[src/rtl/hcu_scoreboard.sv]
// N-lane in-order issue stage with a per-register latency scoreboard.
// Decides which lanes of the held fetch bundle issue and when the bundle is complete.

module hcu_sb_cnt #(
    parameter int CW       = 2,
    parameter int ALU_LAT  = 0,
    parameter int LOAD_LAT = 2
) (
    input  logic          clk,
    input  logic          reset,
    input  logic          stall,
    input  logic          wr,
    input  logic          ld,
    output logic [CW-1:0] cnt
);
    always_ff @(posedge clk or posedge reset) begin
        if (reset)
            cnt <= '0;
        else if (!stall) begin
            if (wr)
                cnt <= ld ? CW'(LOAD_LAT) : CW'(ALU_LAT);
            else if (cnt != '0)
                cnt <= cnt - CW'(1);
        end
    end
endmodule

module hcu_scoreboard #(
    parameter int LANES     = 2,
    parameter int NREGS     = 8,
    parameter int ALU_LAT   = 0,
    parameter int LOAD_LAT  = 2,
    parameter int MEM_PORTS = 1,
    parameter int RW        = $clog2(NREGS)
) (
    input  logic                clk,
    input  logic                reset,
    input  logic [LANES-1:0]    lane_valid,
    input  logic [LANES*RW-1:0] lane_rs1,
    input  logic [LANES*RW-1:0] lane_rs2,
    input  logic [LANES-1:0]    lane_rs1_en,
    input  logic [LANES-1:0]    lane_rs2_en,
    input  logic [LANES*RW-1:0] lane_rd,
    input  logic [LANES-1:0]    lane_rd_en,
    input  logic [LANES-1:0]    lane_mem,
    input  logic [LANES-1:0]    lane_load,
    input  logic                stall_in,
    input  logic                flush,
    output logic [LANES-1:0]    issue_mask,
    output logic                fetch_next,
    output logic [NREGS-1:0]    busy_vec
);
    localparam int MAXLAT = (ALU_LAT > LOAD_LAT) ? ALU_LAT : LOAD_LAT;
    localparam int CW     = (MAXLAT < 1) ? 1 : $clog2(MAXLAT + 1);

    logic [NREGS-1:0][CW-1:0] cnt;
    logic [NREGS-1:0]         wr_hit, wr_ld;
    logic [LANES-1:0]         done_mask, elig;
    logic                     prev_ok;
    int                       mem_used;

    hcu_sb_cnt #(.CW(CW), .ALU_LAT(ALU_LAT), .LOAD_LAT(LOAD_LAT)) u_cnt [NREGS-1:0] (
        .clk   (clk),
        .reset (reset),
        .stall (stall_in),
        .wr    (wr_hit),
        .ld    (wr_ld),
        .cnt   (cnt)
    );

    // Lanes are walked in order so memory-port use and the in-order chain see earlier decisions.
    always_comb begin
        issue_mask = '0;
        elig       = '0;
        mem_used   = 0;
        prev_ok    = 1'b1;
        for (int i = 0; i < LANES; i++) begin
            elig[i] = lane_valid[i] && !done_mask[i] && !stall_in && !flush && !reset;
            if (lane_rs1_en[i] && cnt[lane_rs1[i*RW +: RW]] != '0) elig[i] = 1'b0;
            if (lane_rs2_en[i] && cnt[lane_rs2[i*RW +: RW]] != '0) elig[i] = 1'b0;
            if (lane_rd_en[i]  && cnt[lane_rd[i*RW +: RW]]  != '0) elig[i] = 1'b0;
            // No same-cycle bypass: a pending earlier writer blocks even if it issues now.
            for (int j = 0; j < i; j++) begin
                if (lane_valid[j] && !done_mask[j] && lane_rd_en[j] &&
                    ((lane_rs1_en[i] && lane_rs1[i*RW +: RW] == lane_rd[j*RW +: RW]) ||
                     (lane_rs2_en[i] && lane_rs2[i*RW +: RW] == lane_rd[j*RW +: RW]) ||
                     (lane_rd_en[i]  && lane_rd[i*RW +: RW]  == lane_rd[j*RW +: RW])))
                    elig[i] = 1'b0;
            end
            if (lane_mem[i] && mem_used >= MEM_PORTS) elig[i] = 1'b0;
            issue_mask[i] = elig[i] && prev_ok;
            if (issue_mask[i] && lane_mem[i]) mem_used++;
            prev_ok = done_mask[i] || issue_mask[i] || !lane_valid[i];
        end
    end

    always_comb begin
        wr_hit = '0;
        wr_ld  = '0;
        for (int r = 0; r < NREGS; r++) begin
            for (int i = 0; i < LANES; i++) begin
                if (issue_mask[i] && lane_rd_en[i] && lane_rd[i*RW +: RW] == RW'(r)) begin
                    wr_hit[r] = 1'b1;
                    wr_ld[r]  = lane_load[i];
                end
            end
        end
    end

    always_comb begin
        busy_vec = '0;
        for (int r = 0; r < NREGS; r++)
            busy_vec[r] = (cnt[r] != '0);
    end

    assign fetch_next = !flush && !stall_in && !reset &&
                        (&(done_mask | issue_mask | ~lane_valid));

    always_ff @(posedge clk or posedge reset) begin
        if (reset)
            done_mask <= '0;
        else if (flush || fetch_next)
            done_mask <= '0;
        else
            done_mask <= done_mask | issue_mask;
    end
endmodule
[config.mk]
export PLATFORM = ihp-sg13g2
export DESIGN_NAME = hcu_scoreboard
export DESIGN_NICKNAME = d
export VERILOG_FILES = /design/src/rtl/hcu_scoreboard.sv
export SDC_FILE = /design/constraint.sdc
export NUM_CORES = 1
export LEC_CHECK = 0
export BUFFER_PORTS_ARGS = -buffer_cell sg13g2_buf_2
export CAP_MARGIN = 20
export CORE_MARGIN = 25
export CORE_UTILIZATION = 40
export DETAILED_ROUTE_END_ITERATION = 10
export PLACE_DENSITY_LB_ADDON = 0.2
export SLEW_MARGIN = 20
export SYNTH_ARGS = -nofsm -noshare
export SYNTH_HDL_FRONTEND = slang
export SYNTH_SLANG_ARGS = --single-unit
export TNS_END_PERCENT = 10
[constraint.sdc]
create_clock -name clk -period 3.8 [get_ports clk]
set_clock_uncertainty 0.2 [all_clocks]
set_input_delay 0.19 -clock clk [delete_from_list [all_inputs] [get_ports clk]]
set_output_delay 0.19 -clock clk [all_outputs]
set_load 0.02 [all_outputs]
* Word level (Yosys, flattened, before mapping)
Index checks and enable logic that the tools add are counted.
Word-level totals: register bits after elaboration 18, memories 0, bits in read-only memories 0, RAM bits 0, latch bits 0, logic and storage cells 210, input port bits 34, output and inout port bits 11
Cells by class: shifts and indexed selects 0, equal/unequal tests 17, divide/modulo/power cells 0, add/subtract/negate cells 8, multiply operators 0, reductions and logical operators 87, mux-type cells 78, bitwise operators 4, order comparisons 7
Operators by type and width (number):
- $mux W2 | 31
- $reduce_bool A2 Y1 | 22
- $logic_and A1 B1 Y1 | 43
- $mux W1 | 41
- $bmux W2 S3 | 6
- $ge A32 B2 Y1 const B | 1
- $eq A3 B3 Y1 const B | 8
- $lt A3 B4 Y1 const B | 6
- $reduce_and A2 Y1 | 9
- $sub A2 B1 Y2 const B | 8
- $eq A3 B2 Y1 const B | 4
- $eq A3 B3 Y1 | 3
- $eq A3 B1 Y1 const B | 2
- $logic_not A1 Y1 | 6
- $logic_not A3 Y1 | 2
- $logic_or A1 B1 Y1 | 5
- $or A2 B2 Y2 | 2
- $not A2 Y2 | 1
- $not A1 Y1 | 1

* Logic depth before layout (Yosys ltp)
word-level depth 20, gate-level depth with buffers 9, mapped depth without buffers 8

* By module
From an unflattened synthesis, not the netlist that was laid out.
Second synthesis, totals: cells, all modules 247, area total of the unflattened synthesis 3383.7 µm²
By module, submodules not included:
- hcu_scoreboard | cells an instance 167, area each 1903.2 µm², seq. area each 98.0 µm², instances 1
- hcu_sb_cnt | cells an instance 10, area each 185.1 µm², seq. area each 98.0 µm², instances 8

* Worst setup path before layout
No wires, ideal clock.
path kind reg2out, start register u_cnt[1].cnt[1], end output fetch_next, required time 3.410 ns, arrival time 1.300 ns, setup slack 2.110 ns, buffers on the path 1, stages on the path, launching flop included 10, path through dfrbpq_1 -> nor2_2 -> inv_1 -> mux4_1 -> mux2_1 -> and2_1 -> nor3_1 -> or4_1 -> buf_2 -> a21oi_1
On the way: cells in the longest elaborated chain, start to end 17, elaborated cells on any way between the ends 43, classes of those cells 1 x order compare; 21 x mux; 2 x bitwise; 19 x reduce/logical
RTL lines:
- from (decl) | RTL line 14 | output logic [CW-1:0] cnt
- from (signal assigned) | RTL line 21 | cnt <= ld ? CW'(LOAD_LAT) : CW'(ALU_LAT);
- from (signal assigned) | RTL line 23 | cnt <= cnt - CW'(1);
- $bmux W2 S3 | RTL line 79 | if (lane_rs1_en[i] && cnt[lane_rs1[i*RW +: RW]] != '0) elig[i] = 1'b0;
- $mux W2 (not written as such) | RTL line 79
- $reduce_bool A2 Y1 | RTL line 79
- $logic_and A1 B1 Y1 | RTL line 79
- $mux W1 | RTL line 79
- $mux W1 | RTL line 80 | if (lane_rs2_en[i] && cnt[lane_rs2[i*RW +: RW]] != '0) elig[i] = 1'b0;
- $mux W1 | RTL line 81 | if (lane_rd_en[i] && cnt[lane_rd[i*RW +: RW]] != '0) elig[i] = 1'b0;
- $logic_and A1 B1 Y1 | RTL line 92 | if (issue_mask[i] && lane_mem[i]) mem_used++;
- $mux W1 | RTL line 92
- $ge A32 B2 Y1 | RTL line 90 | if (lane_mem[i] && mem_used >= MEM_PORTS) elig[i] = 1'b0;
- $logic_and A1 B1 Y1 | RTL line 90
- $mux W1 | RTL line 90
- $logic_and A1 B1 Y1 | RTL line 91 | issue_mask[i] = elig[i] && prev_ok;
- $or A2 B2 Y2 (*) (2 in a row) | RTL line 117 | (&(done_mask | issue_mask | ~lane_valid));
- $reduce_and A2 Y1 (*) | RTL line 117
- $logic_and A1 B1 Y1 (*) | RTL line 116 | assign fetch_next = !flush && !stall_in && !reset &&
- to (decl) | RTL line 50 | output logic fetch_next,
Mark *: on every way between the ends. The rest lies on a longest branch, timed or not. The select of a mux whose other input is x is not followed.

* Final worst setup path
start input flush, end output issue_mask[1]
On the way: cells in the longest elaborated chain, start to end 12, elaborated cells on any way between the ends 20, classes of those cells 1 x order compare; 9 x mux; 10 x reduce/logical
RTL lines:
- from (decl) | RTL line 48 | input logic flush,
- $logic_not A1 Y1 (*) | RTL line 78 | elig[i] = lane_valid[i] && !done_mask[i] && !stall_in && !flush && !reset;
- $logic_and A1 B1 Y1 (2 in a row) | RTL line 78
- $mux W1 | RTL line 79
- $mux W1 | RTL line 80
- $mux W1 | RTL line 81
- $logic_and A1 B1 Y1 | RTL line 92
- $mux W1 | RTL line 92
- $ge A32 B2 Y1 | RTL line 90
- $logic_and A1 B1 Y1 | RTL line 90
- $mux W1 | RTL line 90
- $logic_and A1 B1 Y1 (*) | RTL line 91
- to (decl) | RTL line 49 | output logic [LANES-1:0] issue_mask,
Mark *: on every way between the ends. The rest lies on a longest branch, timed or not.

==> out/qor.yml <==
status:
  status: "finished, final reports clean"
layout:
  regArea_um2: 882
  fin_nets: 285
  layout_common_cells: "buf_2 (44), inv_1 (27), o21ai_1 (23), dfrbpq_1 (18), nand2_1 (16)"
  final_core_util: 0.504
  mostFrequentLayoutCell: "buf_2"
  fillerInstances: 399
  drive_above_1_share: 0.239
  multi_input_area_um2: 1750
  area_growth_pct: 17.6
  antenna_cells: 0
worst_setup_path:
  critPathBufInv: 4
  rr_endpoint: "u_cnt[1].cnt[1]"
  cp_max_fo: 5
  regToRegSetupSlack_ps: 1880
  slowest_delay_ps: 360
  crit_family: "buffers and inverters"
  cp_slowest_cell: "dlygate4sd3_1"
  critPathCaptureType: "primary output"
  cp_cell_sequence: "dlygate4sd3_1 -> buf_2 -> nor4_1 -> o21ai_1 -> or4_1 -> o21ai_1 -> inv_1 -> nor2_1 -> buf_2"
  arrival_ps: 1720
  startpoint_type: "primary input"
  startpoint: "flush"
  r2r_start: "u_cnt[6].cnt[0]"
  required_ps: 3410
  worst-setup-path-type: "primary input to primary output"
  reg2regPathDepth: 8
cts:
  root_buffer: "buf_4"
  cts_setup_buffers: 0
  clock_path_buffers: 2
  holdBufCountCts: 2
  clk_latency_ps: 190
  clk_pin_slew_ps: 40
  cts_resized: 0
  cts_tree: "built"
  cts.sinks: 18
  cts_buffers: 5
  htree_levels: 2
route:
  first_iter_violations: 67
  dr.pass1.iters: 4
  viasPerCell: 6.22
  drc: 0
  post_drt_wl_per_cell_um: 27.1
  vias: 1560
  antenna_left: 0
  routed_wl_mm: 6.81
die:
  ios: 45
  die_h_um: 134
  die_width_um: 134
  initial_utilization: 0.429
  die_area_um2: 18000
  row_count: 21
  core_area_um2: 6630
  num_tap_cells: 0
timing:
  layout_min_cycle_time_ps: 2110
  fin_crit_sh: 0.556
  slew_headroom: 0.824
  final-max-slew-violation-count: 0
  drv_fanout: 0
  finalSetupViolCount: 0
  tightest_slew_ps: 443
  rsz0062_at_grt: "false"
  finalHoldViolations: 0
  fmax_ghz: 0.473
  finalSetupTns_ps: 0
global_route:
  grt-busiest-layer: "Metal2"
  grt_pass1_wl_mm: 10.7
  grt_pass1_vias: 1664
  grtUsagemetal4: 0
  use_metal3: 0.0874
  overflow: 0
  grt_usage: 0.0532
  grt_start_max_net_pins: 9
  antenna_found_initial: 0
  grtUsagemetal2: 0.130
power:
  vdd_ir_drop_max_v: 0.000618
  p_leak_nw: 221
  p_per_area_nw_per_um2: 127
synth:
  synth-warning-count: 1
  synthesis.area_um2: 2840
  yosys.area.top_type: "dfrbpq_1"
  synth_top_area_share: 0.310
  seq_area_frac_synth: 0.310
  synth_cell_types: 31
  yosys-top-cells-area: "dfrbpq_1 (31%), mux4_1 (13%), o21ai_1 (7.3%), inv_1 (4.8%), nand2_1 (4.1%)"
  syn_nets: 230
  synthCells: 196
  syn_avg_cell_area_um2: 14.5
  ys_dominant_reg_cell: "dfrbpq_1"
  ys_ff_latch: 18
placement:
  io_buffers: 44
  routabilityCongestion: 0.513
  hpwl_mm: 5.80
hold_path:
  holdPathStages: 5
  hp-start: "lane_valid[1]"
  hp-class: "primary input to register"
  min_to: "done_mask[0]"
run:
  maxCapViolations: 0
-- through the flow --
step	setup WS (ps)	cell area (um2)	hold WS (ps)	power (mW)	std cells
CTS	1660	3340	82.4	0.427	251
detailed placement	1860	3230	80.6	0.331	242
global placement	1960	3230	91.3	0.331	242
finish	1690	3340	92.8	0.426	251
floorplan	2110	2840	48.7	0.305	196
global route	1490	3340	92.6	0.442	251
-- cell usage after synthesis (4+ instances only) --
cell / instances
nor2_2: 8
inv_1: 25
nand4_1: 6
xnor2_1: 7
or2_1: 9
nor2b_1: 8
nand2_1: 16
mux4_1: 10
nor2_1: 6
dfrbpq_1: 18
o21ai_1: 23
a21oi_1: 5
nand3_1: 5
and2_1: 5
nor3_1: 4
nor4_1: 7
a22oi_1: 10
-- sequential cells by signal (all words and copies together), names as in the netlist --
name / flops
u_cnt.cnt: 16
done_mask: 2
-- logic make-up after synthesis --
family / synth area share
compound gates: 0.132
flops: 0.310
xor+xnor: 0.0460
mux: 0.140
simple gates: 0.296
buf+inv: 0.0760
-- power by group --
part	total, mW	switching [mW]	internal [mW]
sequential	0.258	0.000723	0.257
combinational	0.0717	0.0357	0.0359
clock	0.0957	0.0456	0.0499
-- worst max-delay path by stage --
| stage | end | slack, ps | cells past startpoint |
|---|---|---|---|
| after floorplan | fetch_next | 2110 | 9 |
| after global placement | u_cnt[2].cnt[1] | 1960 | 9 |
| after detailed placement | u_cnt[1].cnt[1] | 1860 | 8 |
| after CTS | issue_mask[1] | 1660 | 9 |
| after global routing | fetch_next | 1490 | 9 |
| final | issue_mask[1] | 1690 | 9 |
-- metal layers --
layer | vias up | routed length (um)
Metal2 | 713 | 3790
Metal4 | 0 | 53
Metal5 | - | 0
Metal3 | 20 | 2960
Metal1 | 827 | -
-- cell type report --
type,instances,area share
clock buffer,5,0.0217
sequential,18,0.264
multi-input combinational,146,0.522
clock inverter,2,0.00326
inverter,25,0.0407
timing repair buffer,55,0.149
-- worst register-to-register path, stage by stage, from the launching register on --
cell	delay, ps
dfrbpq_1	200
nor2_2	150
nor4_1	80
or4_1	210
or4_1	270
o21ai_1	220
buf_1	210
nand4_1	140
o21ai_1	110
Note: power is estimated with default switching activity, not from simulation.
